This run uses the ASAP7 PDK with modified .lib files. The gates' delay, capacitance and power values were changed, so the results differ from those of the original ASAP7. The other PDK files (.lef, .gds, wire RC) are unchanged.

$ cat config.mk
export PLATFORM = asap7
export DESIGN_NAME = mem_arbiter_rr
export DESIGN_NICKNAME = d
export VERILOG_FILES = /design/src/rtl/mips_mem_pkg.sv /design/src/rtl/rr_pick.sv /design/src/rtl/mem_arbiter_rr.sv
export SDC_FILE = /design/constraint.sdc
export NUM_CORES = 1
export LEC_CHECK = 0
export BUFFER_PORTS_ARGS = -buffer_cell BUFx2_ASAP7_75t_R
export CAP_MARGIN = 15
export CORE_ASPECT_RATIO = 0.8
export CORE_UTILIZATION = 50
export CORNER = TC
export CTS_CLUSTER_DIAMETER = 15
export DETAILED_ROUTE_END_ITERATION = 12
export GPL_TIMING_DRIVEN = 0
export PLACE_DENSITY = 0.82
export SLEW_MARGIN = 40
export SYNTH_ARGS = -nofsm -noshare
export SYNTH_HDL_FRONTEND = slang
export SYNTH_SLANG_ARGS = --single-unit
export TC_NLDM_LIB_FILES = /design/modified/asap7sc7p5t_AO_RVT_TT_nldm_211120.lib /design/modified/asap7sc7p5t_INVBUF_RVT_TT_nldm_220122.lib /design/modified/asap7sc7p5t_OA_RVT_TT_nldm_211120.lib /design/modified/asap7sc7p5t_SIMPLE_RVT_TT_nldm_211120.lib /design/modified/asap7sc7p5t_SEQ_RVT_TT_nldm_220123.lib
export TNS_END_PERCENT = 5
$ cat constraint.sdc
# times in ps, capacitances in fF
create_clock -name clk -period 346 [get_ports clk]
set_input_delay 103.8 -clock clk [delete_from_list [all_inputs] [get_ports clk]]
set_output_delay 103.8 -clock clk [all_outputs]
set_load 2 [all_outputs]
$ cat src/rtl/mips_mem_pkg.sv
// mips_mem_pkg: shared state encoding and constants for the MIPS32 data-memory arbiter.
package mips_mem_pkg;
    typedef enum logic [1:0] {
        ST_IDLE  = 2'd0,
        ST_ISSUE = 2'd1,
        ST_DONE  = 2'd2
    } arb_state_t;
    localparam logic [31:0] DEAD_BEEF  = 32'hDEAD_BEEF;
    localparam int          DEF_ADDR_W = 32;
    localparam int          DEF_DATA_W = 32;
endpackage

$ cat src/rtl/rr_pick.sv
// rr_pick: combinational round-robin select, first requester after the pointer wins.
module rr_pick #(
    parameter int N  = 2,
    parameter int IW = 1
) (
    input  logic [N-1:0]  i_req,
    input  logic [IW-1:0] i_ptr,
    output logic          o_any,
    output logic [N-1:0]  o_grant,
    output logic [IW-1:0] o_idx
);
    logic [IW-1:0] w_j;
    always_comb begin
        o_any   = |i_req;
        o_grant = '0;
        o_idx   = '0;
        w_j     = '0;
        // farthest offset first so the nearest requester after the pointer overwrites it
        for (int k = N; k >= 1; k--) begin
            w_j = IW'((int'(i_ptr) + k) % N);
            if (i_req[w_j]) begin
                o_grant      = '0;
                o_grant[w_j] = 1'b1;
                o_idx        = w_j;
            end
        end
    end
endmodule

$ cat src/rtl/mem_arbiter_rr.sv
// mem_arbiter_rr: N-core round-robin arbiter onto one req/ack data-memory port.
// Define ARB_TIMEOUT_EN to add the ack watchdog that releases the core with DEAD_BEEF and sets err.
module mem_arbiter_rr
    import mips_mem_pkg::*;
#(
    parameter int NUM_CORES      = 2,
    parameter int ADDR_W         = DEF_ADDR_W,
    parameter int DATA_W         = DEF_DATA_W,
    parameter int TIMEOUT_CYCLES = 64
) (
    input  logic                        clk,
    input  logic                        rst,
    input  logic [NUM_CORES-1:0]        ch_req,
    input  logic [NUM_CORES-1:0]        ch_rd,
    input  logic [NUM_CORES*ADDR_W-1:0] ch_addr,
    input  logic [NUM_CORES*DATA_W-1:0] ch_wdata,
    output logic [NUM_CORES-1:0]        ch_grant,
    output logic [DATA_W-1:0]           ch_rdata,
    output logic                        mem_req,
    output logic                        mem_we,
    output logic [ADDR_W-1:0]           mem_addr,
    output logic [DATA_W-1:0]           mem_wdata,
    input  logic                        mem_ack,
    input  logic [DATA_W-1:0]           mem_rdata,
    output logic                        busy,
    output logic                        err
);
    localparam int IW = (NUM_CORES > 1) ? $clog2(NUM_CORES) : 1;

    arb_state_t           r_state;
    logic [IW-1:0]        r_ptr;
    logic [IW-1:0]        r_idx;
    logic [NUM_CORES-1:0] r_grant;
    logic                 w_any;
    logic [NUM_CORES-1:0] w_grant;
    logic [IW-1:0]        w_idx;
    logic                 w_to;

    rr_pick #(.N(NUM_CORES), .IW(IW)) u_pick (
        .i_req   (ch_req),
        .i_ptr   (r_ptr),
        .o_any   (w_any),
        .o_grant (w_grant),
        .o_idx   (w_idx)
    );

`ifdef ARB_TIMEOUT_EN
    localparam int CW = $clog2(TIMEOUT_CYCLES + 1);
    logic [CW-1:0] r_cnt;
    assign w_to = (r_state == ST_ISSUE) && !mem_ack && (r_cnt == CW'(TIMEOUT_CYCLES - 1));
    always_ff @(posedge clk or negedge rst) begin
        if (!rst)
            r_cnt <= '0;
        else
            r_cnt <= (r_state == ST_ISSUE) ? CW'(r_cnt + 1'b1) : '0;
    end
`else
    assign w_to = 1'b0;
`endif

    always_ff @(posedge clk or negedge rst) begin
        if (!rst) begin
            r_state   <= ST_IDLE;
            r_ptr     <= IW'(NUM_CORES - 1);
            r_idx     <= '0;
            r_grant   <= '0;
            ch_grant  <= '0;
            ch_rdata  <= '0;
            mem_req   <= 1'b0;
            mem_we    <= 1'b0;
            mem_addr  <= '0;
            mem_wdata <= '0;
            busy      <= 1'b0;
            err       <= 1'b0;
        end else begin
            case (r_state)
                ST_IDLE: if (w_any) begin
                    r_state   <= ST_ISSUE;
                    r_idx     <= w_idx;
                    r_grant   <= w_grant;
                    mem_req   <= 1'b1;
                    mem_we    <= ~ch_rd[w_idx];
                    mem_addr  <= ch_addr[int'(w_idx)*ADDR_W +: ADDR_W];
                    mem_wdata <= ch_wdata[int'(w_idx)*DATA_W +: DATA_W];
                    busy      <= 1'b1;
                end
                ST_ISSUE: if (mem_ack || w_to) begin
                    r_state   <= ST_DONE;
                    r_ptr     <= r_idx;
                    ch_grant  <= r_grant;
                    ch_rdata  <= w_to ? DATA_W'(DEAD_BEEF) : (mem_we ? '0 : mem_rdata);
                    err       <= err | w_to;
                    mem_req   <= 1'b0;
                    mem_we    <= 1'b0;
                    mem_addr  <= '0;
                    mem_wdata <= '0;
                end
                ST_DONE: begin
                    r_state  <= ST_IDLE;
                    ch_grant <= '0;
                    ch_rdata <= '0;
                    busy     <= 1'b0;
                end
                default: r_state <= ST_IDLE;
            endcase
        end
    end
endmodule

$ cat asap7_excerpts/config.mk
# Excerpt of asap7/config.mk
# The design's config.mk overrides what is set with ?=.
export DONT_USE_CELLS          = *x1p*_ASAP7* *xp*_ASAP7*
export DONT_USE_CELLS          += SDF* ICG*
export IO_PLACER_H             ?= M4
export IO_PLACER_V             ?= M5
export MIN_ROUTING_LAYER       ?= M2
export MIN_CLK_ROUTING_LAYER   ?= M4
export MAX_ROUTING_LAYER       ?= M7
$ cat asap7_excerpts/tech.lef
# Excerpt of asap7/lef/asap7_tech_1x_201209.lef
LAYER M1
  TYPE ROUTING ;
  DIRECTION VERTICAL ;
  PITCH 0.036 ;
  WIDTH 0.018 ;
END M1
LAYER M2
  TYPE ROUTING ;
  DIRECTION HORIZONTAL ;
  WIDTH 0.018 ;
  PITCH 0.045 0.036 ;
END M2
LAYER M3
  TYPE ROUTING ;
  DIRECTION VERTICAL ;
  PITCH 0.036 ;
  WIDTH 0.018 ;
END M3
LAYER M4
  TYPE ROUTING ;
  DIRECTION HORIZONTAL ;
  PITCH 0.048 ;
  WIDTH 0.024 ;
END M4
LAYER M5
  TYPE ROUTING ;
  DIRECTION VERTICAL ;
  PITCH 0.048 ;
  WIDTH 0.024 ;
END M5
LAYER M6
  TYPE ROUTING ;
  DIRECTION HORIZONTAL ;
  PITCH 0.064 ;
  WIDTH 0.032 ;
END M6
LAYER M7
  TYPE ROUTING ;
  DIRECTION VERTICAL ;
  PITCH 0.064 ;
  WIDTH 0.032 ;
  TYPE ROUTING ;
  DIRECTION VERTICAL ;
END M7
# Excerpt of asap7/lef/asap7sc7p5t_28_R_1x_220121a.lef
SITE asap7sc7p5t
  CLASS CORE ;
  SIZE 0.054 BY 0.270 ;
END asap7sc7p5t
$ cat asap7_excerpts/setRC.tcl
# Excerpt of asap7/setRC.tcl
# kohm/um and fF/um, for estimates until the routed wires are extracted.
set_layer_rc -layer M2 -resistance 4.62311E-02 -capacitance 1.84542E-01
set_layer_rc -layer M3 -resistance 3.63251E-02 -capacitance 1.53955E-01
set_layer_rc -layer M4 -resistance 2.03083E-02 -capacitance 1.89434E-01
set_layer_rc -layer M5 -resistance 1.93005E-02 -capacitance 1.71593E-01
set_layer_rc -layer M6 -resistance 1.18619E-02 -capacitance 1.76146E-01
set_layer_rc -layer M7 -resistance 1.25311E-02 -capacitance 1.47030E-01
set_wire_rc -signal -resistance 3.23151E-02 -capacitance 1.73323E-01
set_wire_rc -clock -resistance 5.13971E-02 -capacitance 1.44549E-01
$ cat asap7_excerpts/modified/cells.lib
/* modified .lib: these are not the original PDK's values */
/* An excerpt, not the whole library; the values are the modified ones that the flow read. Cells:
   for some kinds of gate, the type with the most instances after synthesis of the first run. Some
   cells of the worst setup path after synthesis of the first run are included. Delay tables are
   given for some arcs of that path, cut to the rows and columns near its slews and loads. Of an
   arc's conditions, only those that set its delay on the path are kept. The other tables are
   samples, cut to their first index points. All files have the units and conditions of the first.
   Everything else is left out. */
/* /design/modified/asap7sc7p5t_AO_RVT_TT_nldm_211120.lib (modified) */
library (asap7sc7p5t_AO_RVT_TT_nldm_211120) {
  delay_model : table_lookup;
  capacitive_load_unit (1,ff);
  leakage_power_unit : "1pW";
  time_unit : "1ps";
  voltage_unit : "1V";
  nom_voltage : 0.7;
  lu_table_template (delay_template_7x7_x1) {
    variable_1 : input_net_transition;
    variable_2 : total_output_net_capacitance;
  }
  power_lut_template (power_template_7x7_x1) {
    variable_1 : input_transition_time;
    variable_2 : total_output_net_capacitance;
  }
  cell (AO21x1_ASAP7_75t_R) {
    area : 0.08748;
    leakage_power () {
      value : 57.0265;
    }
    pin (Y) {
      direction : output;
      function : "(A1 * A2) + (B)";
      max_capacitance : 46.08;
      timing () {
        related_pin : "A2";
        timing_sense : positive_unate;
        timing_type : combinational;
        cell_rise (delay_template_7x7_x1) {
          index_1 ("20, 40, 80, 160");
          index_2 ("0.72, 1.44");
          values ( \
            "19.9497, 23.0354", \
            "23.7201, 26.8871", \
            "28.9404, 32.1534", \
            "35.778, 39.1" \
          );
        }
      }
      internal_power () {
        related_pin : "B";
        when : "(!A1 * !A2)";
        rise_power (power_template_7x7_x1) {
          index_1 ("5, 10");
          index_2 ("0.72, 1.44");
          values ( \
            "0.148576, 0.154535", \
            "0.142461, 0.148083" \
          );
        }
      }
    }
    pin (A1) {
      direction : input;
      capacitance : 0.522663;
      rise_capacitance : 0.522663;
      fall_capacitance : 0.51463;
    }
    pin (A2) {
      direction : input;
      capacitance : 0.535819;
      rise_capacitance : 0.535819;
      fall_capacitance : 0.535433;
    }
    pin (B) {
      direction : input;
      capacitance : 0.536493;
      rise_capacitance : 0.530639;
      fall_capacitance : 0.536493;
    }
  }
  cell (AO22x1_ASAP7_75t_R) {
    area : 0.13122;
    pin (Y) {
      direction : output;
      function : "(A1 * A2) + (B1 * B2)";
      max_capacitance : 46.08;
      timing () {
        related_pin : "B2";
        timing_sense : positive_unate;
        timing_type : combinational;
        when : "(!A1 * A2 * B1)";
        cell_rise (delay_template_7x7_x1) {
          index_1 ("5, 10, 20");
          index_2 ("0.72, 1.44");
          values ( \
            "19.2405, 22.64", \
            "20.676, 24.1379", \
            "23.6055, 26.9775" \
          );
        }
      }
    }
    pin (A1) {
      direction : input;
      capacitance : 0.350889;
      rise_capacitance : 0.350889;
      fall_capacitance : 0.350372;
    }
    pin (A2) {
      direction : input;
      capacitance : 0.384061;
      rise_capacitance : 0.380003;
      fall_capacitance : 0.384061;
    }
    pin (B1) {
      direction : input;
      capacitance : 0.373116;
      rise_capacitance : 0.373116;
      fall_capacitance : 0.368094;
    }
    pin (B2) {
      direction : input;
      capacitance : 0.398035;
      rise_capacitance : 0.398035;
      fall_capacitance : 0.397845;
    }
  }
}
/* /design/modified/asap7sc7p5t_INVBUF_RVT_TT_nldm_220122.lib (modified) */
library (asap7sc7p5t_INVBUF_RVT_TT_nldm_211120) {
  lu_table_template (delay_template_7x7_x1) {
    variable_1 : input_net_transition;
    variable_2 : total_output_net_capacitance;
  }
  cell (BUFx2_ASAP7_75t_R) {
    area : 0.0729;
    leakage_power () {
      value : 85.9484;
    }
    pin (Y) {
      direction : output;
      function : "A";
      max_capacitance : 92.16;
      timing () {
        related_pin : "A";
        timing_sense : positive_unate;
        timing_type : combinational;
        cell_rise (delay_template_7x7_x1) {
          index_1 ("20, 40, 80");
          index_2 ("1.44, 2.88, 5.76, 11.52, 23.04");
          values ( \
            "37.0869, 42.6101, 52.6636, 71.8766, 110.081", \
            "46.1406, 51.8368, 61.9952, 81.2904, 119.397", \
            "58.4091, 64.275, 74.5071, 93.9059, 132.103" \
          );
        }
      }
    }
    pin (A) {
      direction : input;
      capacitance : 0.667849;
      rise_capacitance : 0.667849;
      fall_capacitance : 0.667787;
    }
  }
  cell (INVx1_ASAP7_75t_R) {
    area : 0.04374;
    leakage_power () {
      value : 35.2996;
    }
    pin (Y) {
      direction : output;
      function : "!A";
      max_capacitance : 46.08;
    }
    pin (A) {
      direction : input;
      capacitance : 0.650924;
      rise_capacitance : 0.650924;
      fall_capacitance : 0.650629;
    }
  }
  cell (INVx2_ASAP7_75t_R) {
    area : 0.05832;
    pin (Y) {
      direction : output;
      function : "!A";
      max_capacitance : 92.16;
      timing () {
        related_pin : "A";
        timing_sense : negative_unate;
        timing_type : combinational;
        cell_fall (delay_template_7x7_x1) {
          index_1 ("5, 10");
          index_2 ("1.44, 2.88");
          values ( \
            "9.78869, 13.888", \
            "12.4996, 16.8253" \
          );
        }
      }
    }
    pin (A) {
      direction : input;
      capacitance : 1.25245;
      rise_capacitance : 1.25245;
      fall_capacitance : 1.25119;
    }
  }
}
/* /design/modified/asap7sc7p5t_OA_RVT_TT_nldm_211120.lib (modified) */
library (asap7sc7p5t_OA_RVT_TT_nldm_211120) {
  lu_table_template (delay_template_7x7_x1) {
    variable_1 : input_net_transition;
    variable_2 : total_output_net_capacitance;
  }
  power_lut_template (power_template_7x7_x1) {
    variable_1 : input_transition_time;
    variable_2 : total_output_net_capacitance;
  }
  cell (OA211x2_ASAP7_75t_R) {
    area : 0.11664;
    leakage_power () {
      value : 61.7939;
    }
    pin (Y) {
      direction : output;
      function : "(A1 * B * C) + (A2 * B * C)";
      max_capacitance : 92.16;
      internal_power () {
        related_pin : "C";
        when : "(!A1 * A2 * B)";
        rise_power (power_template_7x7_x1) {
          index_1 ("5, 10");
          index_2 ("1.44, 2.88");
          values ( \
            "0.16603, 0.171484", \
            "0.164291, 0.169868" \
          );
        }
      }
    }
    pin (A1) {
      direction : input;
      capacitance : 0.561306;
      rise_capacitance : 0.555591;
      fall_capacitance : 0.561306;
    }
    pin (A2) {
      direction : input;
      capacitance : 0.594444;
      rise_capacitance : 0.594149;
      fall_capacitance : 0.594444;
    }
    pin (B) {
      direction : input;
      capacitance : 0.452884;
      rise_capacitance : 0.452884;
      fall_capacitance : 0.445681;
    }
    pin (C) {
      direction : input;
      capacitance : 0.465122;
      rise_capacitance : 0.465122;
      fall_capacitance : 0.455234;
    }
  }
  cell (OAI21x1_ASAP7_75t_R) {
    area : 0.11664;
    pin (Y) {
      direction : output;
      function : "(!A1 * !A2) + (!B)";
      max_capacitance : 46.08;
      timing () {
        related_pin : "A2";
        timing_sense : negative_unate;
        timing_type : combinational;
        cell_rise (delay_template_7x7_x1) {
          index_1 ("5, 10, 20, 40");
          index_2 ("0.72, 1.44");
          values ( \
            "11.3654, 14.4851", \
            "12.86, 15.9884", \
            "15.5741, 18.9296", \
            "19.548, 23.5531" \
          );
        }
      }
    }
    pin (A1) {
      direction : input;
      capacitance : 1.27926;
      rise_capacitance : 1.27926;
      fall_capacitance : 1.26161;
    }
    pin (A2) {
      direction : input;
      capacitance : 1.09537;
      rise_capacitance : 1.09537;
      fall_capacitance : 1.09529;
    }
    pin (B) {
      direction : input;
      capacitance : 1.43829;
      rise_capacitance : 1.43583;
      fall_capacitance : 1.43829;
    }
  }
}
/* /design/modified/asap7sc7p5t_SIMPLE_RVT_TT_nldm_211120.lib (modified) */
library (asap7sc7p5t_SIMPLE_RVT_TT_nldm_211120) {
  lu_table_template (delay_template_7x7_x1) {
    variable_1 : input_net_transition;
    variable_2 : total_output_net_capacitance;
  }
  cell (AND2x4_ASAP7_75t_R) {
    area : 0.1458;
    leakage_power () {
      value : 128.816;
    }
    pin (Y) {
      direction : output;
      function : "(A * B)";
      max_capacitance : 184.32;
      timing () {
        related_pin : "A";
        timing_sense : positive_unate;
        timing_type : combinational;
        cell_rise (delay_template_7x7_x1) {
          index_1 ("5, 10, 20");
          index_2 ("2.88, 5.76");
          values ( \
            "22.8734, 27.185", \
            "24.3269, 28.6471", \
            "27.0475, 31.3507" \
          );
        }
      }
    }
    pin (A) {
      direction : input;
      capacitance : 1.14556;
      rise_capacitance : 1.14556;
      fall_capacitance : 1.12016;
    }
    pin (B) {
      direction : input;
      capacitance : 1.10479;
      rise_capacitance : 1.1037;
      fall_capacitance : 1.10479;
    }
  }
  cell (NAND2x1_ASAP7_75t_R) {
    area : 0.08748;
    leakage_power () {
      value : 62.9525;
    }
    pin (Y) {
      direction : output;
      function : "(!A) + (!B)";
      max_capacitance : 46.08;
      timing () {
        related_pin : "A";
        timing_sense : negative_unate;
        timing_type : combinational;
        cell_rise (delay_template_7x7_x1) {
          index_1 ("5, 10");
          index_2 ("0.72, 1.44");
          values ( \
            "12.6601, 16.2764", \
            "14.7528, 18.4879" \
          );
        }
      }
    }
    pin (A) {
      direction : input;
      capacitance : 0.92087;
      rise_capacitance : 0.92087;
      fall_capacitance : 0.887193;
    }
    pin (B) {
      direction : input;
      capacitance : 0.921008;
      rise_capacitance : 0.919624;
      fall_capacitance : 0.921008;
    }
  }
  cell (NOR2x1_ASAP7_75t_R) {
    area : 0.08748;
    leakage_power () {
      value : 54.1614;
    }
    pin (Y) {
      direction : output;
      function : "(!A * !B)";
      max_capacitance : 46.08;
      timing () {
        related_pin : "A";
        timing_sense : negative_unate;
        timing_type : combinational;
        cell_rise (delay_template_7x7_x1) {
          index_1 ("5, 10, 20");
          index_2 ("0.72, 1.44, 2.88");
          values ( \
            "10.7305, 13.9744, 20.3647", \
            "12.469, 15.7384, 22.162", \
            "15.2291, 18.8672, 25.3252" \
          );
        }
      }
    }
    pin (A) {
      direction : input;
      capacitance : 0.871183;
      rise_capacitance : 0.838456;
      fall_capacitance : 0.871183;
    }
    pin (B) {
      direction : input;
      capacitance : 0.884947;
      rise_capacitance : 0.884947;
      fall_capacitance : 0.882798;
    }
  }
  cell (OR3x1_ASAP7_75t_R) {
    area : 0.08748;
    leakage_power () {
      value : 37.5389;
    }
    pin (Y) {
      direction : output;
      function : "(A) + (B) + (C)";
      max_capacitance : 46.08;
      timing () {
        related_pin : "A";
        timing_sense : positive_unate;
        timing_type : combinational;
        cell_rise (delay_template_7x7_x1) {
          index_1 ("5, 10, 20");
          index_2 ("0.72, 1.44, 2.88");
          values ( \
            "11.9742, 14.7285, 19.9626", \
            "13.4824, 16.2314, 21.4738", \
            "16.0699, 18.8256, 24.0737" \
          );
        }
      }
    }
    pin (A) {
      direction : input;
      capacitance : 0.745301;
      rise_capacitance : 0.745301;
      fall_capacitance : 0.742659;
    }
    pin (B) {
      direction : input;
      capacitance : 0.696858;
      rise_capacitance : 0.682596;
      fall_capacitance : 0.696858;
    }
    pin (C) {
      direction : input;
      capacitance : 0.697218;
      rise_capacitance : 0.681626;
      fall_capacitance : 0.697218;
    }
  }
  cell (TIEHIx1_ASAP7_75t_R) {
    area : 0.04374;
    leakage_power () {
      value : 0.561173;
    }
    pin (H) {
      direction : output;
      function : "1";
    }
  }
}
/* /design/modified/asap7sc7p5t_SEQ_RVT_TT_nldm_220123.lib (modified) */
library (asap7sc7p5t_SEQ_RVT_TT_nldm_220123) {
  lu_table_template (delay_template_7x7) {
    variable_1 : input_net_transition;
    variable_2 : total_output_net_capacitance;
  }
  power_lut_template (passive_power_template_7x1) {
    variable_1 : input_transition_time;
  }
  cell (DFFASRHQNx1_ASAP7_75t_R) {
    area : 0.37908;
    leakage_power () {
      value : 184.675;
    }
    pin (QN) {
      direction : output;
      function : "IQN";
      max_capacitance : 46.08;
      timing () {
        related_pin : "CLK";
        timing_sense : non_unate;
        timing_type : rising_edge;
        cell_rise (delay_template_7x7) {
          index_1 ("5, 10, 20");
          index_2 ("0.72, 1.44");
          values ( \
            "51.286, 56.4726", \
            "53.0107, 58.1956", \
            "56.3661, 61.5683" \
          );
        }
      }
    }
    pin (CLK) {
      direction : input;
      capacitance : 0.449012;
      rise_capacitance : 0.449012;
      fall_capacitance : 0.447263;
      internal_power () {
        when : "(!D * !RESETN * !SETN * !QN)";
        rise_power (passive_power_template_7x1) {
          index_1 ("5, 10");
          values ( \
            "0.296386, 0.29316" \
          );
        }
      }
    }
    pin (D) {
      direction : input;
      capacitance : 0.544829;
      rise_capacitance : 0.544829;
      fall_capacitance : 0.541992;
    }
    pin (RESETN) {
      direction : input;
      capacitance : 0.717596;
      rise_capacitance : 0.717596;
      fall_capacitance : 0.715204;
    }
    pin (SETN) {
      direction : input;
      capacitance : 1.04707;
      rise_capacitance : 1.04492;
      fall_capacitance : 1.04707;
    }
    ff (IQN,IQNN) {
      clear : "!SETN";
      clocked_on : "CLK";
      next_state : "!D";
      preset : "!RESETN";
    }
  }
}
Results with the modified .lib:
---- Cells and area after synthesis of the first run, for the excerpt's cell types ----
cells by type
  cell                           count  total area (µm²)
  DFFASRHQNx1                    106    40.182
  INVx1                          106    4.636
  AO21x1                         66     5.774
  OA211x2                        64     7.465
  BUFx2                          37     2.697
  AO22x1                         16     2.100
  NAND2x1                        3      0.262
  OAI21x1                        2      0.233
  OR3x1                          2      0.175
  AND2x4                         1      0.146
  NOR2x1                         1      0.087
  INVx2                          1      0.058
  TIEHIx1                        1      0.044
  types not in the excerpt (18)  148    17.948
  all cells                      554    81.808

---- Slew, load and delay along the worst setup path after synthesis of the first run ----
No wires, ideal clock.
start of the path
  path type ............................... input to register
  arrival at the input port ............... 103.8 ps
arcs
  cell     pins     transitions   input slew (ps)  fanout  output load (fF)  cell delay (ps)
  INVx2    A -> Y   rise -> fall  0.0              2       1.88              8.3
  OAI21x1  A2 -> Y  fall -> rise  11.4             2       1.34              15.9
  BUFx2    A -> Y   rise -> rise  29.4             10      6.02              57.9
  BUFx2    A -> Y   rise -> rise  50.6             10      5.36              63.9
  AO21x1   A2 -> Y  rise -> rise  46.8             1       0.40              23.2
  AO22x1   B2 -> Y  rise -> rise  8.8              1       0.54              19.5
at the end point
  data arrival time ....................... 292.5 ps
  data required time ...................... 325.9 ps
  path slack .............................. 33.4 ps

Results with the modified .lib:
==> results of run 1 <==
==> where the power goes <==
group / internal [W] / switching (W)
combinational: 0.000589 / 0.000514
clock: 0.0000687 / 0.000133
sequential: 0.000592 / 0.0000811
==> placed cells by master (no fill, tap or decap), types with 2 or more instances in the layout <==
master and count:
NAND2x1 3, OA211x2 64, OA21x2 3, INVx2 102, INVx3 3, BUFx3 142
AO21x1 66, AO32x1 34, BUFx2 199, OR3x1 2, DFFASRHQNx1 106, BUFx16f 2
BUFx4 9, INVx1 5, OAI21x1 2, AO22x1 16, TIEHIx1 106, BUFx4f 5
BUFx6f 12, AO22x2 50
==> final timing paths <==
check,endpoint,slack [ps],cells after the start
setup / recovery,mem_we,-24,2
min in group asynchronous,ch_rdata[26]$_DFFE_PN0P_,16,2
hold / removal,mem_wdata[12]$_DFFE_PN0P_,12,3
hold reg to reg,r_idx$_DFFE_PN0P_,56,1
max in group asynchronous,mem_wdata[23]$_DFFE_PN0P_,175,4
setup reg to reg,mem_wdata[23]$_DFFE_PN0P_,2,5
==> flip-flops by register name, summed over array words and instances (netlist names) <==
register,flops
busy,1
mem_addr,32
mem_req,1
r_state,2
mem_wdata,32
ch_rdata,32
r_ptr,1
ch_grant,2
r_grant,1
r_idx,1
mem_we,1
==> stage by stage <==
| stage | hold slack [ps] | setup WS, ps |
|---|---|---|
| after floorplan | 55.4 | 33.4 |
| after global placement | 57.4 | -190 |
| after detailed placement | 57.8 | -51.6 |
| after CTS | 4.51 | -28.9 |
| after global routing | 1.72 | -41.1 |
| final | 11.5 | -23.7 |
==> worst max-delay path, cell delays in order, from the launching register on <==
cell	delay, ps
DFFASRHQNx1	78
INVx2	23
BUFx3	39
==> timing repair <==
action                                  CTS  global route
hold buffers                              1             1
resized for setup                       206             1
cloned                                    0             0
endpoints found under the setup margin  134           151
endpoints found under the hold margin    12             1
setup buffers                             2             2
==> per-layer routing <==
layer | wire length [microns] | track usage (%)
M7 | 0 | 0
M6 | 0 | 0
M5 | 166 | 5.34
M4 | 313 | 5.73
M3 | 941 | 21.4
M2 | 738 | 26.9
==> kinds of logic (layout without fill, tap and decap cells) <==
family	after synthesis	after routing	synth area share, %
DFF	106	106	49.1
other	2	107	0.107
buffers and inverters	195	487	15.5
AOI/OAI and AO/OA	238	238	33.7
and+or+nand+nor	13	13	1.59
==> area by class of cell <==
class	count	share of cell area [%]
clock inverter	6	0.886
clock buffer	10	1.08
multi-input combinational	251	25.0
buffer	86	6.86
inverter	109	5.50
sequential	106	34.9
tap	84	2.13
timing repair buffer	276	19.6
tie	107	4.06
==> impl_results.md, run 1 <==
- Sink Count: 106
- Syn. warnings: 1
- GR Overflow Total: 0
- Final Cycle Share: 107%
- Num CTS Buffers: 9
- Beginning of the worst register-to-register path: r_state[1]$_DFFE_PN0P_
- Post-synth top cells: 106 x DFFASRHQNx1, 106 x INVx1, 66 x AO21x1
- Fin worst setup slack: -23.7 ps
- CTS root buf: BUFx4
- Placed cell count: slightly above 1000
- WL/cell: 2.09 microns
- Port buffer count: 267
- Area occupied by multi-input gates: just under 30 sq um
- Drt pass-1 iters: 4
- Layout Cell Area excl Fill: about 120 sq um
- Yosys top cell area share: 49.1%
- GRT Util Overall: between 10% and 20%
- Worst Clk Skew: 9.43 ps
- Area contributors post-synth: DFFASRHQNx1 49%, OA211x2 9.1%, AO22x2 8.9%, AO21x1 7.1%, INVx1 5.7%
- Max Cap Viol: 0
- Share of layout cells above drive strength 1: 63.5%
- Final Net Count: 1113
- Crit path capture type: output port
- Cell taking the most area after synthesis: DFFASRHQNx1
- Syn Inst Count: roughly 550
- Starting density of the core: 50.6%
- CTS tree: built
- Chip Height: 13.4 microns
- Non-Filler Instances: about 1000
- Netlist Area Pre-Place: 81.8 sq um
- Sequential cell area: 40.2 sq um
- Core Util, Final: 71.3%
- Io pins: 269
- FILL cells: 887
- Count of final setup violators: 101
- CP required: between 200 and 250 ps
- H-tree depth: 3
- Lkg Pwr: 50.9 nW
- Final Hold Vio Count: 0
- DRC: 0
- Synth Area per Inst: 0.148 sq um
- Final Critical Period: 370 ps
- PD cells: 17200 nW/um^2
- Final slew viol count: 0
- RSZ-0062 raised after global routing: true
- Worst-path maximum fanout: 2
- Clock-pin slew on the worst setup and hold paths: 56 ps
- Number of synthesized register bits: 106
- Failing checks: negative setup slack
- Critical path class: reg2out
- Total design power: 0.00198 W
- Vias in the first global route: slightly below 7000
- Worst skew pair latency: 125 ps
- Core area: 162 sq um
- HP Class: in2reg
- Die X-Extent: 16.3 microns
- Peak VDD IR: 6.98 mV
- Cell Rows: 42
- Vias per std cell: 6.86
- CP Data Arrival Time: around 270 ps
- Largest net degree at the start of global routing: 39
- First-pass GRT wire length: 3340 microns
- Die area: ~220 sq um
- Antenna Violating Nets Remaining: 0
- Setup TNS: -1433 ps
- CP startpoint: mem_we$_DFFE_PN0P_
- Post-synth ARST share: 100%
- Hold path startpoint: ch_wdata[12]
- Maximum root-to-sink buffer count: 2
- Via Count: 7105
- Max-slew headroom: ~74%
- Slew @ Worst Pin: 81.7 ps
- Critical Path Start Type: flip-flop
- F_max: 2.70 GHz
- Detailed Route Iter0 Violations: 219
- Sequential-to-total area share from yosys stat: around half
- Routed WL: 2160 microns
- Ys flop type: DFFASRHQNx1
- Synth cell types: 31
- Placer's final routability congestion estimate: 0.587
- Cell area after placement: 109 sq um
- Post-DP HPWL: 1640 microns
- P&R area growth vs syn: 40.8%
- Status: complete, but fails checks
- N_diodes: 0
Note: power is estimated with default switching activity, not from simulation.
==> run 2: changes to the inputs <==
- CELL_PAD_IN_SITES_DETAIL_PLACEMENT: not set -> 1
- CELL_PAD_IN_SITES_GLOBAL_PLACEMENT: not set -> 2
- CORE_UTILIZATION: 50 -> 31
- PLACE_DENSITY: 0.82 -> not set
- PLACE_DENSITY_LB_ADDON: not set -> 0.1
Results with the modified .lib:
==> impl_results.md, run 2 (synthesis gave the netlist of run 1 again) <==
- Status: complete, but fails checks
- Failing checks: negative setup slack
- Worst Clk Skew: 9.84 ps
- PD cells: 17100 nW/um^2
- Final Cycle Share: 107%
- Via Count: 7066
- Vias per std cell: 6.66
- Sw Ratio: 36.8%
- Lkg Pwr: a little over 50 nW
- Most frequent cells in the layout: 203 x BUFx2, 140 x BUFx3, 106 x DFFASRHQNx1, 106 x TIEHIx1, 102 x INVx2
- Core Util, Final: 44.7%
- FILL cells: roughly 1700
- Peak VDD IR: ~3.6 mV
- CP Data Arrival Time: between 200 and 300 ps
- RSZ-0062 raised after global routing: true
- Slew @ Worst Pin: approximately 80 ps
- Die area: 333 sq um
- Clock Power Share: 10.0%
- WL/cell: 2.30 microns
- Starting density of the core: 31.6%
- Sink Count: roughly 110
- DRC: 0
- Num CTS Buffers: 9
- Worst skew pair latency: about 120 ps
- Maximum root-to-sink buffer count: 2
- Io pins: roughly 270
- H-tree depth: 3
- Chip Height: 16.5 microns
- Final Critical Period: 369 ps
- P&R area growth vs syn: 41.5%
- CTS tree: built
- M2 wire length: between 900 and 1000 microns
- Place WS: -53.6 ps
- N_diodes: 0
- Final Hold Vio Count: 0
- Logic pwr share: 56.0%
- Post-DP HPWL: 1910 microns
- Drt pass-1 iters: 4
- Antenna Violating Nets Remaining: 0
- Fin worst setup slack: -23.1 ps
- Crit path capture type: output port
- Vias in the first global route: 7063
- Commonest non-fill, non-tap cell in the layout: BUFx2
- DR WL M4: between 200 and 300 microns
- Layout Cell Area excl Fill: 116 sq um
- HP Class: in2reg
- Final Net Count: 1117
- Worst-path maximum fanout: 2
- Top flop regs: ch_rdata (32), mem_addr (32), mem_wdata (32)
- Critical Path Start Type: flip-flop
- Cell Rows: 53
- Clock-pin slew on the worst setup and hold paths: 52 ps
- Max-slew headroom: about 75%
- Sw power: around 0.00073 W
- Core area: between 200 and 300 sq um
- Final slew viol count: 0
- Die X-Extent: 20.2 microns
- First-pass GRT wire length: 3720 microns
- CP required: 242 ps
- Reg power frac: between 30% and 40%
- Cell area after placement: 110 sq um
- Max Cap Viol: 0
- Total design power: 0.00198 W
- GRT Util Overall: between 8 and 9%
- Detailed Route Iter0 Violations: between 150 and 200
- Count of final setup violators: 101
- M3 wire length: 1030 microns
- Share of layout cells above drive strength 1: 63.6%
- Placer's final routability congestion estimate: 0.562
- Largest net degree at the start of global routing: 41
- Internal: 0.00125 W
- CTS root buf: BUFx4
- Routed WL: 2450 microns
- Critical path class: reg2out
- F_max: 2.71 GHz
- Port buffer count: approximately 270
- GR Overflow Total: 0
-- run 2: cell types whose count changed in the layout (fill, tap and decap cells not counted), sizes merged --
cell	before	now
CKINVDC	2	0
BUF	372	376
INV	113	115
-- run 2: cell type report --
cell class	count	area (sq um)	share of cell area (%)
Buffer	86	7.92	6.84
Clock buffer	10	1.24	1.07
Clock inverter	6	0.525	0.453
Inverter	109	6.34	5.48
Multi-Input combinational cell	251	28.8	24.9
Sequential cell	106	40.2	34.7
Tap cell	106	3.09	2.67
Tie cell	107	4.68	4.04
Timing Repair Buffer	280	22.9	19.8
-- run 2: through the flow --
stage | instances | TNS [ps] | hold slack (ps)
after detailed placement | 1035 | -3716 | 58.0
after global placement | 1032 | -12452 | 58.3
after global routing | 1061 | -3678 | 0.737
after CTS | 1055 | -2070 | 5.78
after floorplan | 659 | 0 | 55.4
final | 1061 | -1346 | 11.1
-- run 2: worst max-delay path: stages, from the launching register on --
cell         delay [ps]
DFFASRHQNx1          77
INVx2                24
BUFx3                39
-- run 2: worst paths after layout --
check	to	from	slack (ps)	cells after the start
max	mem_we	mem_we$_DFFE_PN0P_	-23	2
min	r_state[0]$_DFFE_PN0P_	mem_ack	11	3
max reg2reg	mem_addr[2]$_DFFE_PN0P_	r_state[1]$_DFFE_PN0P_	2	5
min reg2reg	r_idx$_DFFE_PN0P_	r_idx$_DFFE_PN0P_	57	1
max in group asynchronous	r_ptr$_DFFE_PN1P_	rst	160	4
min in group asynchronous	mem_wdata[15]$_DFFE_PN0P_	rst	14	2
-- run 2: power groups by stage --
stage	Clock, W	Combinational (W)	Sequential, W
3_5_place_dp	0	0.00104	0.000657
3_3_place_gp	0	0.00103	0.000658
4_1_cts	0.000205	0.00111	0.000674
2_1_floorplan	0	0.000760	0.000651
5_1_grt	0.000216	0.00116	0.000680
6_report	0.000198	0.00111	0.000672
-- run 2: timing repair --
item | in CTS | in global routing
endpoints found under the setup margin | 151 | 151
hold endpoints to repair | 14 | 6
setup buffers | 3 | 0
gates resized for setup | 208 | 2
hold buffers | 1 | 6
-- run 2: metal layers --
metal	up-vias	part of all wire, %	global-route usage (%)
M1	2599	-	-
M2	3829	39	19.1
M3	479	42	15.5
M4	159	12	5.18
M5	0	7.1	3.88
M6	0	0	0
M7	-	0	0
==> run 3: changes to the inputs <==
==> constraint.sdc (replaced) <==
# times in ps, capacitances in fF
create_clock -name clk -period 346 [get_ports clk]
set_input_delay 17.3 -clock clk [delete_from_list [all_inputs] [get_ports clk]]
set_output_delay 17.3 -clock clk [all_outputs]
set_load 2 [all_outputs]
Results with the modified .lib:
==> impl_results.md, run 3 (synthesis gave the netlist of run 1 again) <==
- CTS root buf: BUFx4
- GR Overflow Total: 0
- Post-DP HPWL: 1910 microns
- Sw Ratio: about 37%
- Worst Clk Skew: 9.22 ps
- Largest net degree at the start of global routing: 41
- Final Critical Period: approximately 340 ps
- Drt pass-1 iters: 4
- CP Buf/Inv Count: 4
- Lkg Pwr: around 64 nW
- Chip Height: about 17 microns
- Sink Count: ~110
- PD cells: 14100 nW/um^2
- Core Util, Final: between 50% and 60%
- Clock-pin slew on the worst setup and hold paths: 53 ps
- Hold WS: 11.1 ps
- Reg power frac: between 30% and 40%
- Commonest non-fill, non-tap cell in the layout: BUFx2
- CTS tree: built
- CP required: roughly 450 ps
- Final slew viol count: 0
- Vias in the first global route: between 8000 and 9000
- HP Class: in2reg
- Internal: between 0.001 and 0.0015 W
- First-pass GRT wire length: 4100 microns
- Peak VDD IR: 3.54 mV
- Final Net Count: between 1500 and 2000
- Count of final setup violators: 0
- Placer's final routability congestion estimate: 0.562
- Worst path slowest cell: DFFASRHQNx1
- GRT Util Overall: under 10%
- Most frequent cells in the layout: 711 x BUFx2, 107 x INVx1, 106 x DFFASRHQNx1, 106 x TIEHIx1, 66 x AO21x1
- Routed WL: 3250 microns
- CP max stage delay: about 70 ps
- Share of layout cells above drive strength 1: about 67%
- Setup bufs post-CTS: 0
- Placed cell count: about 1000
- N_diodes: 0
- Non-Filler Instances: 1468
- Die X-Extent: 20.2 microns
- Starting density of the core: a little under a third
- Core area: between 200 and 300 sq um
- DRC: 0
- Max Cap Viol: 0
- Critical Path Start Type: flip-flop
- H-tree depth: 3
- F_max: 2.95 GHz
- Detailed Route Iter0 Violations: between 200 and 300
- Vias per std cell: 6.27
- Place WS: around 6.1 ps
- CP most frequent cell: BUFx6f
- Top flop regs: ch_rdata (32), mem_addr (32), mem_wdata (32)
- Sw power: around 0.00074 W
- WL/cell: 2.22 microns
- Worst-path maximum fanout: 10
- Port buffer count: 267
- Clock Power Share: 10.0%
- RSZ-0062 raised after global routing: true
- Final Cycle Share: 97.9%
- Fin worst setup slack: 7.38 ps
- Crit path capture type: flip-flop
- Die area: ~330 sq um
- Final Hold Vio Count: 0
- Antenna Violating Nets Remaining: 0
- Num CTS Buffers: 9
- Slew @ Worst Pin: 160 ps
- Max-slew headroom: 49.9%
- Worst skew pair latency: 125 ps
- CP Data Arrival Time: roughly 450 ps
- P&R area growth vs syn: 74.1%
- Largest delay share family, worst path: buffers and inverters
- Io pins: 269
- Status: complete, no violations
- FILL cells: 2058
- Critical path class: reg2reg
- Cell Rows: 53
- Maximum root-to-sink buffer count: 2
- Worst-path cell chain: BUFx6f > INVx5 > AND2x4 > OAI21x1 > BUFx6f > BUFx6f > AO22x2
- Via Count: 9207
- Logic pwr share: slightly below 60%
run 3: area by class of cell:
type	instances	area [sq um]	area share [%]
inverter	109	4.87	3.42
timing repair buffer	687	51.0	35.8
sequential	106	40.2	28.2
clock buffer	10	1.24	0.870
tap	106	3.09	2.17
tie	107	4.68	3.29
buffer	86	7.99	5.61
clock inverter	6	0.525	0.369
multi-input combinational	251	28.8	20.3
run 3: metal layers:
metal	wire length, microns	part of all wire [%]	track usage [%]
M7	0	0	0
M6	0	0	0
M5	165	5.1	3.68
M4	320	9.8	4.66
M3	1630	50	18.3
M2	1140	35	20.5
run 3: what timing repair did:
| item | 4_1_cts | 5_1_grt |
|---|---|---|
| resized for setup | 2 | 8 |
| hold endpoints to repair | 187 | 94 |
| setup endpoints to repair | 50 | 51 |
| hold buffers | 212 | 205 |
run 3: metrics by stage:
| stage | power, W | area [sq um] | TNS, ps |
|---|---|---|---|
| after global placement | 0.00169 | 109 | -181 |
| final | 0.00201 | 142 | 0 |
| after floorplan | 0.00141 | 86.4 | 0 |
| after detailed placement | 0.00170 | 110 | 0 |
| after global routing | 0.00208 | 142 | -131 |
| after CTS | 0.00195 | 127 | -265 |
run 3: power by group through the flow:
| stage | Sequential, W | Clock [W] | Combinational, W |
|---|---|---|---|
| floorplan | 0.000651 | 0 | 0.000760 |
| global placement | 0.000658 | 0 | 0.00103 |
| detailed placement | 0.000657 | 0 | 0.00104 |
| CTS | 0.000643 | 0.000205 | 0.00111 |
| global route | 0.000650 | 0.000215 | 0.00121 |
| finish | 0.000643 | 0.000200 | 0.00116 |
run 3: worst paths after layout:
kind / startpoint / to / slack (ps) / depth (start not counted)
hold reg to reg: r_idx$_DFFE_PN0P_ / r_idx$_DFFE_PN0P_ / 56 / 1
setup reg to reg: r_state[0]$_DFFE_PN0P_ / mem_addr[15]$_DFFE_PN0P_ / 7 / 7
hold / removal: mem_rdata[10] / ch_rdata[10]$_DFFE_PN0P_ / 11 / 5
setup / recovery: r_state[0]$_DFFE_PN0P_ / mem_addr[15]$_DFFE_PN0P_ / 7 / 7
min in group asynchronous: rst / mem_wdata[21]$_DFFE_PN0P_ / 19 / 4
max in group asynchronous: rst / r_ptr$_DFFE_PN1P_ / 113 / 6
run 3: tightest hold or removal path, stage by stage:
cell and delay [ps]:
BUFx2 26, BUFx2 32, BUFx2 31, AO32x1 22, BUFx2 30
